<file path="src/rtl/systolic_pe_gen.sv">
// -----------------------------------------------------------------------------
// systolic_pe_gen
//
// One processing element of a tapped accumulator. Each accepted sample is
// multiplied by the coefficient chosen by its position in the frame, the
// product is scaled down by FRAC fractional bits and saturated, and the result
// is folded into a running sum. When the last tap of a frame is accumulated,
// out_valid pulses for one cycle alongside the finished sum.
//
// The multiply is a sequential shift-add over WORDLENGTH cycles (MULT), then a
// single ACC cycle commits the result. Accepting a sample therefore makes the
// block busy for WORDLENGTH+1 cycles.
//
// Ports
//   clk30x       in   1     sole clock, rising edge
//   reset        in   1     synchronous, active-high
//   inputword    in   W     signed sample
//   in_valid     in   1     sample offered
//   in_ready     out  1     block is idle and can take a sample
//   start_index  in   IDXW  word index at which the frame begins (tap 0)
//   coeff_we     in   1     coefficient write strobe
//   coeff_addr   in   IDXW  coefficient write address
//   coeff_data   in   W     signed coefficient
//   outputword   out  W     running accumulated value (held between updates)
//   out_valid    out  1     one-cycle pulse marking a completed frame
//   busy         out  1     multiply or accumulate in progress
//   dbg_state_o  out  2     current FSM state (IDLE=0, MULT=1, ACC=2)
//
// Handshake: a sample transfers on a rising edge where in_valid && in_ready.
// in_ready is high only in IDLE and does not depend on in_valid. While busy,
// in_valid is ignored; the offered sample is not consumed and nothing about
// it is remembered, so the source must keep offering it until a transfer.
// -----------------------------------------------------------------------------
module systolic_pe_gen #(
   parameter int WORDLENGTH = 16,
   parameter int IDXW       = 3,
   parameter int FRAC       = 14
) (
   input  logic                  clk30x,
   input  logic                  reset,
   input  logic [WORDLENGTH-1:0] inputword,
   input  logic                  in_valid,
   output logic                  in_ready,
   input  logic [IDXW-1:0]       start_index,
   input  logic                  coeff_we,
   input  logic [IDXW-1:0]       coeff_addr,
   input  logic [WORDLENGTH-1:0] coeff_data,
   output logic [WORDLENGTH-1:0] outputword,
   output logic                  out_valid,
   output logic                  busy,
   output logic [1:0]            dbg_state_o
);

   localparam int NTAPS = 1 << IDXW;
   localparam int PW    = 2 * WORDLENGTH;
   localparam int CW    = (WORDLENGTH > 1) ? $clog2(WORDLENGTH) : 1;

   localparam logic [1:0] ST_IDLE = 2'd0;
   localparam logic [1:0] ST_MULT = 2'd1;
   localparam logic [1:0] ST_ACC  = 2'd2;

   localparam logic [CW-1:0] CNT_LAST = CW'(WORDLENGTH - 1);

   // Saturation limits expressed at product width so the scaled product can
   // be compared directly.
   localparam logic signed [PW-1:0] PMAX = {{(WORDLENGTH+1){1'b0}}, {(WORDLENGTH-1){1'b1}}};
   localparam logic signed [PW-1:0] PMIN = {{(WORDLENGTH+1){1'b1}}, {(WORDLENGTH-1){1'b0}}};

   localparam logic [WORDLENGTH-1:0] WMAX = {1'b0, {(WORDLENGTH-1){1'b1}}};
   localparam logic [WORDLENGTH-1:0] WMIN = {1'b1, {(WORDLENGTH-1){1'b0}}};

   // --------------------------------------------------------------------------
   // State and datapath registers
   // --------------------------------------------------------------------------
   logic [1:0]            state_q,  state_d;
   logic [IDXW-1:0]       wi_q,     wi_d;      // word index within the frame
   logic [IDXW-1:0]       sidx_q,   sidx_d;    // start_index latched at accept
   logic [PW-1:0]         mcand_q,  mcand_d;   // sample, shifted left per step
   logic [WORDLENGTH-1:0] mplier_q, mplier_d;  // coefficient, shifted right
   logic [PW-1:0]         prod_q,   prod_d;    // partial product
   logic [CW-1:0]         cnt_q,    cnt_d;     // multiply step counter
   logic [WORDLENGTH-1:0] acc_q,    acc_d;     // running sum, drives outputword
   logic                  ov_q,     ov_d;

   logic [WORDLENGTH-1:0] coeff_q [NTAPS];

   // --------------------------------------------------------------------------
   // Combinational helpers
   // --------------------------------------------------------------------------
   logic [IDXW-1:0]         accept_pos;  // tap position of the sample on offer
   logic [IDXW-1:0]         pos;         // tap position of the in-flight sample
   logic signed [PW-1:0]    prod_scaled;
   logic [WORDLENGTH-1:0]   prod_sat;
   logic signed [WORDLENGTH:0] sum_ext;
   logic [WORDLENGTH-1:0]   sum_sat;
   logic [WORDLENGTH-1:0]   acc_next;

   // Position is taken modulo NTAPS by the natural wrap of IDXW-bit arithmetic.
   assign accept_pos = wi_q - start_index;
   // wi_q does not move between acceptance and ACC, so the in-flight
   // position can be rebuilt from the latched start index.
   assign pos        = wi_q - sidx_q;

   // Arithmetic right shift floors towards minus infinity.
   assign prod_scaled = $signed(prod_q) >>> FRAC;

   always_comb begin
      prod_sat = prod_scaled[WORDLENGTH-1:0];
      if (prod_scaled > PMAX) begin
         prod_sat = WMAX;
      end else if (prod_scaled < PMIN) begin
         prod_sat = WMIN;
      end
   end

   // One guard bit is enough to detect overflow of a W-bit signed add.
   assign sum_ext = $signed({acc_q[WORDLENGTH-1], acc_q}) +
                    $signed({prod_sat[WORDLENGTH-1], prod_sat});

   always_comb begin
      sum_sat = sum_ext[WORDLENGTH-1:0];
      if (sum_ext[WORDLENGTH] != sum_ext[WORDLENGTH-1]) begin
         sum_sat = sum_ext[WORDLENGTH] ? WMIN : WMAX;
      end
   end

   // Tap 0 opens a new frame, so the previous sum is discarded there.
   assign acc_next = (pos == '0) ? prod_sat : sum_sat;

   // --------------------------------------------------------------------------
   // Next-state logic
   // --------------------------------------------------------------------------
   always_comb begin
      state_d  = state_q;
      wi_d     = wi_q;
      sidx_d   = sidx_q;
      mcand_d  = mcand_q;
      mplier_d = mplier_q;
      prod_d   = prod_q;
      cnt_d    = cnt_q;
      acc_d    = acc_q;
      ov_d     = 1'b0;

      case (state_q)
         ST_IDLE: begin
            if (in_valid) begin
               state_d  = ST_MULT;
               sidx_d   = start_index;
               mcand_d  = {{WORDLENGTH{inputword[WORDLENGTH-1]}}, inputword};
               // Coefficient is captured here so later writes cannot disturb
               // the product already under way.
               mplier_d = coeff_q[accept_pos];
               prod_d   = '0;
               cnt_d    = '0;
            end
         end

         ST_MULT: begin
            // Two's complement multiplier: the top bit carries weight
            // -2^(W-1), so its partial product is subtracted.
            if (mplier_q[0]) begin
               if (cnt_q == CNT_LAST) begin
                  prod_d = prod_q - mcand_q;
               end else begin
                  prod_d = prod_q + mcand_q;
               end
            end
            mcand_d  = mcand_q << 1;
            mplier_d = mplier_q >> 1;
            cnt_d    = cnt_q + CW'(1);
            if (cnt_q == CNT_LAST) begin
               state_d = ST_ACC;
            end
         end

         ST_ACC: begin
            acc_d   = acc_next;
            ov_d    = (pos == {IDXW{1'b1}});
            wi_d    = wi_q + IDXW'(1);
            state_d = ST_IDLE;
         end

         default: begin
            state_d = ST_IDLE;
         end
      endcase
   end

   // --------------------------------------------------------------------------
   // Registers
   // --------------------------------------------------------------------------
   always_ff @(posedge clk30x) begin
      if (reset) begin
         state_q  <= ST_IDLE;
         wi_q     <= '0;
         acc_q    <= '0;
         ov_q     <= 1'b0;
         sidx_q   <= '0;
         mcand_q  <= '0;
         mplier_q <= '0;
         prod_q   <= '0;
         cnt_q    <= '0;
      end else begin
         state_q  <= state_d;
         wi_q     <= wi_d;
         acc_q    <= acc_d;
         ov_q     <= ov_d;
         sidx_q   <= sidx_d;
         mcand_q  <= mcand_d;
         mplier_q <= mplier_d;
         prod_q   <= prod_d;
         cnt_q    <= cnt_d;
      end
   end

   // Coefficients survive reset; reset only blocks a write in the same cycle.
   always_ff @(posedge clk30x) begin
      if (!reset && coeff_we) begin
         coeff_q[coeff_addr] <= coeff_data;
      end
   end

   // --------------------------------------------------------------------------
   // Outputs
   // --------------------------------------------------------------------------
   assign in_ready    = (state_q == ST_IDLE);
   assign busy        = !in_ready;
   assign outputword  = acc_q;
   assign out_valid   = ov_q;
   assign dbg_state_o = state_q;

endmodule

</file>
<file path="config.mk">
export PLATFORM = asap7
export DESIGN_NAME = systolic_pe_gen
export DESIGN_NICKNAME = d
export VERILOG_FILES = /design/src/rtl/systolic_pe_gen.sv
export SDC_FILE = /design/constraint.sdc
export NUM_CORES = 1
export LEC_CHECK = 0
export ABC_CLOCK_PERIOD_IN_PS = 683
export BUFFER_PORTS_ARGS = -buffer_cell BUFx2_ASAP7_75t_R
export CORE_UTILIZATION = 46
export CORNER = TC
export DETAILED_ROUTE_END_ITERATION = 10
export PLACE_DENSITY = 0.7
export SYNTH_ARGS = -nofsm -noshare
export SYNTH_HDL_FRONTEND = slang
export SYNTH_SLANG_ARGS = --single-unit
</file>
<file path="constraint.sdc">
# times in ps, capacitances in fF
create_clock -name clk30x -period 683 [get_ports clk30x]
set_input_delay 68.3 -clock clk30x [delete_from_list [all_inputs] [get_ports clk30x]]
set_output_delay 68.3 -clock clk30x [all_outputs]
set_load 0.5 [all_outputs]
</file>
==> results.tsv, run 1 <==
stage	metric	value	unit
critical_path	reg2regPathDepth	19	
clock_tree	cts-buffers-inserted	16	
grt	grt_pass1_vias	15300	
place	dp_hpwl	3.508	mm
synthesis	synth.ff_latch_count	237	
critical_path	end_kind	register	
layout	area_growth	4.476	%
pwr	total_leakage_power	223.5	nW
detailed_routing	dr.pass1.iters	4	
clock_tree	clock_path_buffers	3	
timing	setup_violations	0	
critical_path	reg2reg_from	prod_q[30]	
layout	multi_input_area	153.7	µm²
grt	gr-total-overflow	0	
synthesis	syn-num-nets	1969	
layout	drive_gt1_share	36.75	%
clock_tree	holdBufCountCts	0	
clock_tree	cts_sinks	237	
synthesis	ys_warn_count	1	
synthesis	synth_cell_types	47	
pwr	power.share.clock	28.2	%
place	dpl_cell_area	242.9	µm²
min_path	min-delay-start	coeff_data[2]	
place	dp_slack	10.55	ps
clock_tree	htreeDepth	1	
timing	grt_setup_unrepaired	false	
detailed_routing	vias_per_cell	8.363	
synthesis	yosys.area.top_type	DFFHQNx1	
timing	fin_ws	22.61	ps
layout	final_area	250.8	µm²
critical_path	arrival	724	ps
critical_path	cp_top_family	compound AO/OA/AOI/OAI gates	
critical_path	crit_type	register to register	
critical_path	max_stage_delay	68	ps
detailed_routing	ant_nets	0	
synthesis	ys_seq_area_share	28.79	%
critical_path	crit_chain	OR2x2 > AND2x4 > AO21x1 > OA211x2 > AOI221x1 > AO211x2 > AO221x1 > OA211x2 > MAJx2 > NAND2x1 > OA21x2 > FAx1 > BUFx3 > XNOR2x2 > INVx1 > NAND2x1 > OA21x2 > AO221x1 > AOI21x1	
detailed_routing	avgRoutedWirePerCell	2.438	µm
timing	tightest_slew	179.3	ps
floorplanning	num_io_pins	63	
critical_path	crit_path_start_kind	register	
timing	clock.fmax	1514	MHz
critical_path	worstPathRequired	746	ps
pwr	sequentialPowerShare	43.0	%
detailed_routing	routed-wl-m4	441	µm
pwr	vdd_drop_max	2358	µV
critical_path	r2r_slack	23	ps
min_path	hold_end	coeff_q[7][2]	
critical_path	cp_max_fo	17	
timing	min_period_over_period	96.69	%
critical_path	r2r_end	outputword[6]	
detailed_routing	vias	17470	
layout	fillerInstances	2526	
grt	grt_max_degree	69	
grt	grt_first_pass_wirelength	7.879	mm
timing	max_slew_margin	43.97	%
pwr	switching_share	29.54	%
floorplanning	core_area	516.8	µm²
floorplanning	die_y	24.84	µm
timing	tns	0	ps
grt	grt_use_total	9.665	%
outcome	outcome	finished, final reports clean	
critical_path	critPathSlowestCell	FAx1	
synthesis	yosys-top-cells-area	DFFHQNx1, OA21x2, NAND2x1, AO21x1, XNOR2x2	
clock_tree	cts_tree	done	
clock_tree	cts_root_buf	BUFx8	
detailed_routing	m3_length	2.497	mm
layout	regArea	69.11	µm²
pwr	switchingPower	0.3840	mW
synthesis	synthCells	1922	
layout	layoutNonFillerInstCount	2089	
layout	diodes	0	
timing	fin_skew	9.975	ps
synthesis	syn-cell-area	240.1	µm²
synthesis	synth_async_sr_flop_share	0	%
detailed_routing	drt_iter0_drc	560	
timing	post-route-min-period	660.4	ps
detailed_routing	wl_m2	2.038	mm
clock_tree	clk_latency	88	ps
detailed_routing	wl	5.092	mm
synthesis	synth_top_area_share	28.79	%
detailed_routing	drc_errors	0	
job	maxCapViolations	0	
clock_tree	path_clk_slew	25	ps
place	io_buffers	62	
floorplanning	row_count	84	
place	dp.cells	2060	
pwr	pwr-share-comb	28.7	%
synthesis	synthFlopType	DFFHQNx1	
layout	finalNetCount	1958	
floorplanning	start_util	46.45	%
critical_path	critPathBufInv	2	
timing	hold_viol	0	
timing	maxSlewViolCount	0	
place	gp_congestion	0.6080	
synthesis	syn_area_per_cell	0.1249	µm²
min_path	min_path_cells	2	
floorplanning	die_area	617.2	µm²
pwr	power_density	5183	mW/mm²
min_path	hold_path.class	input port to register	
floorplanning	fp.dieW	24.84	µm
pwr	p_int	0.9158	mW
routing by layer:
layer / vias up / global-route usage, % / part of all wire (%)
M1: 6717 / - / -
M4: 94 / 1.399 / 8.7
M6: 0 / 0 / 0
M5: 2 / 1.695 / 2.3
M7: - / 0 / 0
M3: 960 / 19.76 / 49
M2: 9697 / 23.90 / 40
layout by cell type (no fill, tap or decap), types with 12 or more instances in the layout:
cell type    n
OR4x1       20
XNOR2x2     79
AO21x1     161
AOI211x1    40
AND3x1      49
AND5x1      16
OA222x2     17
OR2x2       28
OA31x2      12
BUFx2       62
NOR3x1      14
AO32x1      21
AND4x1      29
INVx1      165
BUFx3       40
DFFHQNx1   237
MAJx2       21
OR3x1       60
NAND2x1    199
OA211x2     99
OA21x2     175
NOR2x1      82
OAI22x1     12
AOI21x1     21
XOR2x2      29
OAI21x1     39
AO221x1     12
BUFx16f     14
AND2x2      85
worst reg2reg max path: cells and delay by family, from the launching register on:
kind | cells | stage delay (ps)
AOI/OAI and AO/OA | 10 | 299
buffers and inverters | 2 | 57
DFF | 1 | 64
and+or+nand+nor | 4 | 89
xor gates and xnor gates | 1 | 31
adders and majority gates | 2 | 97
worst max path at each step:
stage                     end        from  slack, ps  depth (start not counted)
2_1_floorplan  outputword[11]  prod_q[31]          8                         19
6_report        outputword[6]  prod_q[30]         23                         19
3_5_place_dp    outputword[4]  prod_q[30]         11                         19
3_3_place_gp    outputword[4]  prod_q[30]         20                         19
5_1_grt        outputword[14]  prod_q[31]          7                         21
4_1_cts        outputword[11]  prod_q[30]          8                         19
cells in the mapped netlist, types with 5 or more instances:
cell type / instances
OR2x2: 28
OA222x2: 17
OA21x2: 175
AO211x2: 5
XOR2x2: 29
OR4x1: 20
AO221x1: 12
FAx1: 5
XNOR2x2: 79
AO22x1: 10
AOI21x1: 21
AND2x2: 87
OR3x1: 60
AOI211x1: 40
AND4x1: 29
AND3x1: 49
AND5x1: 16
OA211x2: 99
BUFx6f: 5
OA31x2: 12
BUFx3: 10
OAI22x1: 12
AO32x1: 21
NOR3x1: 14
XNOR2x1: 5
OAI21x1: 39
AO21x1: 164
DFFHQNx1: 237
NOR2x1: 82
MAJx2: 21
NAND3x1: 10
AO31x2: 5
BUFx2: 116
NAND2x1: 199
INVx1: 165
sequential cells by signal, indices dropped and copies added (netlist names):
register	cells
wi_q	3
mcand_q	32
coeff_q	128
cnt_q	4
mplier_q	16
dbg_state_o	2
sidx_q	3
out_valid	1
outputword	16
prod_q	32
power by group through the flow:
stage / sequential [mW] / combinational [mW] / clock [mW]
global route: 0.563 / 0.390 / 0.383
detailed placement: 0.573 / 0.370 / 0
CTS: 0.560 / 0.372 / 0.371
finish: 0.559 / 0.374 / 0.367
global placement: 0.572 / 0.368 / 0
floorplan: 0.560 / 0.350 / 0
metrics by stage:
stage,total power [mW],utilization [%],hold slack [ps]
6_report,1.300,48.53,10.78
5_1_grt,1.336,48.53,9.741
4_1_cts,1.304,48.49,8.261
3_5_place_dp,0.9431,47.00,58.76
3_3_place_gp,0.9402,47.00,58.30
2_1_floorplan,0.9105,-,56.38
final cells by class:
cell class | instances | area share [%]
Multi-Input combinational cell | 1388 | 61.29
Sequential cell | 237 | 27.55
Timing Repair Buffer | 103 | 3.285
Inverter | 165 | 2.878
Clock buffer | 23 | 2.587
Tap cell | 168 | 1.953
Clock inverter | 5 | 0.4534
what timing repair did:
item,in CTS,in global routing
endpoints found under the setup margin,5,8
pin swaps,0,1
gates resized for setup,1,4
setup buffers,0,1
gates cloned,0,0
logic make-up after synthesis:
group                    share of synthesized area [%]
AO/OA/AOI/OAI                                    31.45
AND/OR/NAND/NOR                                  23.29
buffers and inverters                            7.246
flip-flops                                       28.79
XOR/XNOR                                         7.653
adder cells (fa/ha/maj)                          1.573
No activity file was read; power rests on OpenSTA's default activity.
==> run 2: changes to the inputs <==
--- a/config.mk
+++ b/config.mk
@@ -7,10 +7,10 @@
 export LEC_CHECK = 0
 export ABC_CLOCK_PERIOD_IN_PS = 683
 export BUFFER_PORTS_ARGS = -buffer_cell BUFx2_ASAP7_75t_R
-export CORE_UTILIZATION = 46
+export CORE_UTILIZATION = 55
 export CORNER = TC
 export DETAILED_ROUTE_END_ITERATION = 10
-export PLACE_DENSITY = 0.7
+export PLACE_DENSITY = 0.8
 export SYNTH_ARGS = -nofsm -noshare
 export SYNTH_HDL_FRONTEND = slang
 export SYNTH_SLANG_ARGS = --single-unit
==> run 2 against run 1 <==
Net effect:
- flip-flop and latch count is the same
- fmax shrank 0.57%
- total power is 1.2% lower
- worst hold slack got worse by 1.9 ps
- clock skew barely moved
- critical endpoint unchanged
- largest power group unchanged
==> results.tsv, run 2 (same netlist as run 1, synthesis figures left out) <==
stage	metric	value	unit	change
outcome	outcome	finished, final reports clean		
pwr	pwr-share-comb	29.3	%	+0.6 points
place	dp_hpwl	3.476	mm	-0.92%
clock_tree	clock_path_buffers	3		unchanged
pwr	p_int	0.9090	mW	-0.75%
min_path	hold_path.class	input port to register		
clock_tree	cts-buffers-inserted	29		+13
timing	setup_violations	0		unchanged
grt	grt_max_degree	56		-19%
timing	tns	0	ps	unchanged
timing	max_slew_margin	29.58	%	-14 points
pwr	power.total	1.285	mW	-1.2%
critical_path	crit_type	register to register		
layout	drive_gt1_share	38.22	%	+1.5 points
detailed_routing	vias_per_cell	8.252		-1.3%
grt	gr-total-overflow	0		unchanged
critical_path	end_kind	register		
layout	area_growth	4.907	%	
floorplanning	row_count	77		-8.3%
floorplanning	die_area	524.0	µm²	-15%
pwr	switchingPower	0.3754	mW	-2.2%
timing	min_period_over_period	97.24	%	+0.55 points
min_path	min-delay-start	inputword[12]		
grt	grt_first_pass_wirelength	7.894	mm	+0.19%
timing	fin_ws	18.85	ps	-3.761 ps
clock_tree	cts_root_buf	BUFx4		
layout	diodes	0		unchanged
floorplanning	start_util	55.40	%	+8.9 points
clock_tree	cts_tree	done		
detailed_routing	avgRoutedWirePerCell	2.332	µm	-4.3%
critical_path	r2r_end	outputword[6]		
layout	regMostFlops	coeff_q		
pwr	sequentialPowerShare	43.7	%	+0.7 points
timing	tightest_slew	225.3	ps	+46.05 ps
timing	clock.fmax	1506	MHz	-0.57%
detailed_routing	wl	4.954	mm	-2.7%
floorplanning	die_y	22.89	µm	-7.9%
job	maxCapViolations	0		unchanged
clock_tree	htreeDepth	1		unchanged
layout	largest_reg_flops	128		unchanged
clock_tree	path_clk_slew	16	ps	-8 ps
layout	finalNetCount	1996		+1.9%
critical_path	cp_max_fo	22		+5
grt	grt_use_total	11.08	%	+1.4 points
floorplanning	num_io_pins	63		unchanged
clock_tree	clk_latency	108	ps	+20 ps
pwr	power_density	5101	mW/mm²	-1.6%
critical_path	crit_path_start	prod_q[30]		
timing	grt_setup_unrepaired	false		
floorplanning	fp.dieW	22.89	µm	-7.9%
pwr	total_leakage_power	223.1	nW	-0.17%
pwr	power.share.clock	27.1	%	-1.1 points
clock_tree	cts_sinks	237		unchanged
detailed_routing	dr.pass1.iters	4		unchanged
floorplanning	core_area	433.3	µm²	-16%
place	gp_congestion	0.5737		-5.6%
detailed_routing	drc_errors	0		unchanged
timing	maxSlewViolCount	0		unchanged
detailed_routing	ant_nets	0		unchanged
place	io_buffers	62		unchanged
critical_path	r2r_slack	19	ps	-4 ps
critical_path	reg2reg_from	prod_q[30]		
min_path	hold_end	mcand_q[12]		
detailed_routing	drt_iter0_drc	439		-22%
layout	final_cell_mix	DFFHQNx1, NAND2x1, OA21x2		
timing	fin_skew	10.00	ps	+0.02916 ps
layout	final_area	251.8	µm²	+0.41%
pwr	vdd_drop_max	2180	µV	-7.6%
critical_path	crit_path_start_kind	register		
place	dpl_cell_area	241.8	µm²	-0.45%
critical_path	reg2regPathDepth	19		unchanged
detailed_routing	vias	17527		+0.33%
grt	grt_pass1_vias	15991		+4.5%
layout	final_common_cell	DFFHQNx1		
critical_path	worstPathRequired	771	ps	+25 ps
pwr	switching_share	29.22	%	-0.31 points
timing	hold_viol	0		unchanged
place	dp_slack	5.760	ps	-4.786 ps
min_path	min_path_cells	4		+2
timing	post-route-min-period	664.2	ps	+3.761 ps
critical_path	arrival	752	ps	+28 ps
layout	reg_top3	coeff_q: 128 flops, mcand_q: 32 flops, prod_q: 32 flops		
run 2: changes by cell type in the layout (fill, tap and decap cells not counted), moves of 2 or more:
cell and delta:
BUFx8 +23, BUFx16f -14, INVx3 -2, CKINVDCx5p33 -2, BUFx10 +2, BUFx3 -7, BUFx4 +3, BUFx2 +42
AO21x2 -2, AO21x1 +2, BUFx24 -2, BUFx4f +7
run 2: per-stage QoR:
| step | utilization, % | hold WS, ps | cells |
|---|---|---|---|
| 2_1_floorplan | - | 56.38 | 1922 |
| 3_3_place_gp | 55.81 | 58.49 | 2039 |
| 3_5_place_dp | 55.81 | 57.94 | 2039 |
| 4_1_cts | 57.91 | 0.2500 | 2113 |
| 5_1_grt | 58.12 | 1.044 | 2124 |
| 6_report | 58.12 | 8.930 | 2124 |
run 2: power groups by stage:
stage,Clock (mW),Combinational (mW),Sequential [mW]
final,0.348,0.376,0.561
after CTS,0.351,0.372,0.561
after global placement,0,0.365,0.573
after detailed placement,0,0.369,0.573
after global routing,0.364,0.392,0.564
after floorplan,0,0.350,0.560
run 2: how the worst max path moves through the flow:
stage                endpoint  cells after the start
6_report        outputword[6]                     19
5_1_grt         outputword[6]                     20
4_1_cts         outputword[8]                     19
3_5_place_dp    outputword[8]                     19
3_3_place_gp    outputword[4]                     19
2_1_floorplan  outputword[11]                     19
run 2: cell type report:
cell class | instances | area [µm²]
timing repair buffer | 128 | 9.885
multi-input combinational | 1388 | 153.7
sequential | 237 | 69.11
clock inverter | 1 | 0.1166
fill | 2114 | 181.5
tap | 154 | 4.491
inverter | 165 | 7.217
clock buffer | 51 | 7.334
run 2: routing by layer:
layer | up-vias | wire, µm | GRT usage (%)
M7 | - | 0 | 0
M6 | 0 | 0 | 0
M5 | 0 | 143 | 2.222
M4 | 128 | 499 | 2.010
M3 | 1046 | 2456 | 22.96
M2 | 9549 | 1855 | 26.52
M1 | 6804 | - | -
run 2: what timing repair did:
| action | in CTS | in global routing |
|---|---|---|
| setup buffers | 0 | 1 |
| setup endpoints to repair | 1 | 8 |
| resized for setup | 1 | 2 |
| pin swaps | 1 | 1 |
| hold buffers | 22 | 10 |
| endpoints found under the hold margin | 134 | 10 |
run 2: worst max-delay path, stage by stage, from the launching register on:
cell and delay, ps:
DFFHQNx1 62, OR2x2 36, AND2x4 34, AO21x1 44, XNOR2x2 40, NOR3x1 19, AO211x2 29, AO221x1 31
OA211x2 40, MAJx2 32, NAND2x1 10, OA21x2 25, FAx1 61, BUFx3 31, XNOR2x2 39, INVx1 25
NAND2x1 13, OA21x2 25, AO221x1 31, AOI21x1 13
==> run 3: changes to the inputs <==
--- a/config.mk
+++ b/config.mk
@@ -7,10 +7,11 @@
 export LEC_CHECK = 0
 export ABC_CLOCK_PERIOD_IN_PS = 683
 export BUFFER_PORTS_ARGS = -buffer_cell BUFx2_ASAP7_75t_R
+export CORE_MARGIN = 0.5
 export CORE_UTILIZATION = 55
 export CORNER = TC
 export DETAILED_ROUTE_END_ITERATION = 10
-export PLACE_DENSITY = 0.8
+export PLACE_DENSITY_LB_ADDON = 0.12
 export SYNTH_ARGS = -nofsm -noshare
 export SYNTH_HDL_FRONTEND = slang
 export SYNTH_SLANG_ARGS = --single-unit
==> run 3 against run 2 <==
Net effect:
- total power rose by 3.0%
- sequential power barely moved
- via count rose by 0.30%
- design area rose by 0.49%
==> results.tsv, run 3 (same netlist as run 1, synthesis figures left out) <==
stage	metric	value	unit	change
outcome	outcome	finished, final reports clean		
timing	maxSlewViolCount	0		unchanged
layout	multi_input_area	153.6	µm²	about the same
timing	setup_violations	0		unchanged
timing	max_slew_margin	31.05	%	+1.5 points
timing	hold_viol	0		unchanged
detailed_routing	wl	5.149	mm	+3.9%
min_path	hold_end	mcand_q[8]		
job	maxCapViolations	0		unchanged
grt	grt_first_pass_wirelength	7.975	mm	+1.0%
critical_path	reg2reg_from	prod_q[30]		
timing	tns	0	ps	unchanged
place	dp.cells	2042		+0.15%
timing	clock.fmax	1521	MHz	+1.0%
critical_path	r2r_end	outputword[4]		
floorplanning	num_io_pins	63		unchanged
critical_path	end_kind	register		
pwr	vdd_drop_max	2293	µV	+5.2%
clock_tree	path_clk_slew	17	ps	about the same
clock_tree	cts_root_buf	BUFx4		
critical_path	arrival	755	ps	+3 ps
floorplanning	row_count	77		unchanged
layout	largest_reg_flops	128		unchanged
floorplanning	die_y	21.89	µm	-4.4%
floorplanning	die_area	479.2	µm²	-8.5%
layout	finalNetCount	1999		+0.15%
detailed_routing	avgRoutedWirePerCell	2.419	µm	+3.7%
timing	post-route-min-period	657.4	ps	-6.785 ps
min_path	min_path_cells	4		unchanged
critical_path	crit_type	register to register		
critical_path	crit_path_start_kind	register		
place	dp_hpwl	3.581	mm	+3.0%
clock_tree	cts_sinks	237		unchanged
critical_path	cp_max_fo	6		-73%
floorplanning	core_area	433.3	µm²	unchanged
critical_path	reg2regPathDepth	20		+1
detailed_routing	drt_iter0_drc	504		+15%
floorplanning	fp.dieW	21.89	µm	-4.4%
layout	regMostFlops	coeff_q		
min_path	hold_path.class	input port to register		
clock_tree	cts-buffers-inserted	30		+3.4%
floorplanning	start_util	55.40	%	unchanged
timing	min_period_over_period	96.25	%	-0.99 points
clock_tree	clock_path_buffers	3		unchanged
detailed_routing	drc_errors	0		unchanged
place	io_buffers	62		unchanged
layout	final_cell_mix	DFFHQNx1, NAND2x1, OA21x2		
place	gp_congestion	0.5923		+3.2%
pwr	power_density	5230	mW/mm²	+2.5%
clock_tree	cts_tree	done		
layout	regArea	69.11	µm²	unchanged
grt	grt_pass1_vias	15415		-3.6%
detailed_routing	vias_per_cell	8.257		about the same
layout	area_growth	5.424	%	
clock_tree	htreeDepth	1		unchanged
clock_tree	clk_latency	107	ps	about the same
grt	grt_use_total	12.65	%	+1.6 points
critical_path	max_stage_delay	70	ps	+8 ps
layout	fillerInstances	2343		+11%
grt	gr-total-overflow	0		unchanged
pwr	total_leakage_power	225.3	nW	+0.96%
layout	diodes	0		unchanged
critical_path	r2r_slack	26	ps	+7 ps
layout	reg_top3	coeff_q: 128 flops, mcand_q: 32 flops, prod_q: 32 flops		
timing	grt_setup_unrepaired	false		
critical_path	worstPathRequired	780	ps	+9 ps
detailed_routing	vias	17579		+0.30%
min_path	min-delay-start	inputword[8]		
timing	fin_skew	9.987	ps	-0.01702 ps
critical_path	critPathSlowestCell	FAx1		
detailed_routing	ant_nets	0		unchanged
critical_path	crit_chain	BUFx3 > AND2x2 > OA21x2 > OA21x2 > OR4x1 > NOR3x1 > AO211x2 > AO221x1 > OA211x2 > MAJx2 > NAND2x1 > OA21x2 > FAx1 > NAND2x1 > INVx1 > NAND2x1 > AND2x2 > OAI21x1 > AO21x1 > OA211x2		
layout	final_common_cell	DFFHQNx1		
grt	grt_max_degree	65		+16%
layout	drive_gt1_share	38.38	%	+0.16 points
detailed_routing	dr.pass1.iters	4		unchanged
layout	layoutNonFillerInstCount	2129		+0.24%
timing	tightest_slew	220.6	ps	-4.698 ps
==> run 3: how the worst max path moves through the flow <==
| stage | startpoint | end | depth (start not counted) |
|---|---|---|---|
| after floorplan | prod_q[31] | outputword[11] | 19 |
| after global placement | prod_q[29] | outputword[8] | 20 |
| after detailed placement | prod_q[29] | outputword[4] | 20 |
| after CTS | prod_q[29] | outputword[4] | 20 |
| after global routing | prod_q[30] | outputword[4] | 20 |
| final | prod_q[30] | outputword[4] | 20 |
==> run 3: repair_timing <==
action                                  CTS  global route
setup buffers                             0             1
endpoints found under the setup margin    0             7
hold endpoints to repair                132            11
gates resized for setup                   0             2
hold buffers                             20            11
==> run 3: report_power, final <==
group          total [mW]  switching (mW)  internal (mW)
clock network       0.388           0.154          0.233
logic               0.375           0.171          0.205
registers           0.560          0.0526          0.508
total                1.32           0.378          0.946
==> run 3: critical path, delay by kind of cell (launching register included) <==
family,cells,cell delay (ps)
compound gates,9,252
buf+inv,2,50
flops,1,57
simple gates,7,190
fa+ha+maj,2,97
==> run 3: layout make-up <==
cell class / instances / area share, %
sequential: 237 / 27.31
inverter: 165 / 2.852
clock buffer: 54 / 3.347
tap: 154 / 1.774
timing repair buffer: 130 / 3.987
clock inverter: 1 / 0.02881
multi-input combinational: 1388 / 60.70
==> run 3: metrics by stage <==
step | cell area, µm² | power [mW] | setup WS (ps) | util (%) | hold WS, ps
4_1_cts | 252.1 | 1.325 | 5.876 | 58.18 | 0.7574
3_3_place_gp | 242.1 | 0.9398 | 21.93 | 55.87 | 58.52
3_5_place_dp | 242.1 | 0.9429 | 10.61 | 55.87 | 58.53
6_report | 253.1 | 1.324 | 25.63 | 58.40 | 6.638
5_1_grt | 253.1 | 1.364 | 9.956 | 58.40 | 0.08335
2_1_floorplan | 240.1 | 0.9105 | 8.069 | - | 56.38
==> run 3: metal layers <==
metal / routed length (µm) / global-route usage, % / part of all wire [%] / up-vias
M1: - / - / - / 6814
M3: 2461 / 25.43 / 48 / 934
M7: 0 / 0 / 0 / -
M6: 0 / 0 / 0 / 0
M4: 482 / 2.181 / 9.4 / 102
M5: 104 / 1.765 / 2.0 / 0
M2: 2100 / 32.14 / 41 / 9729
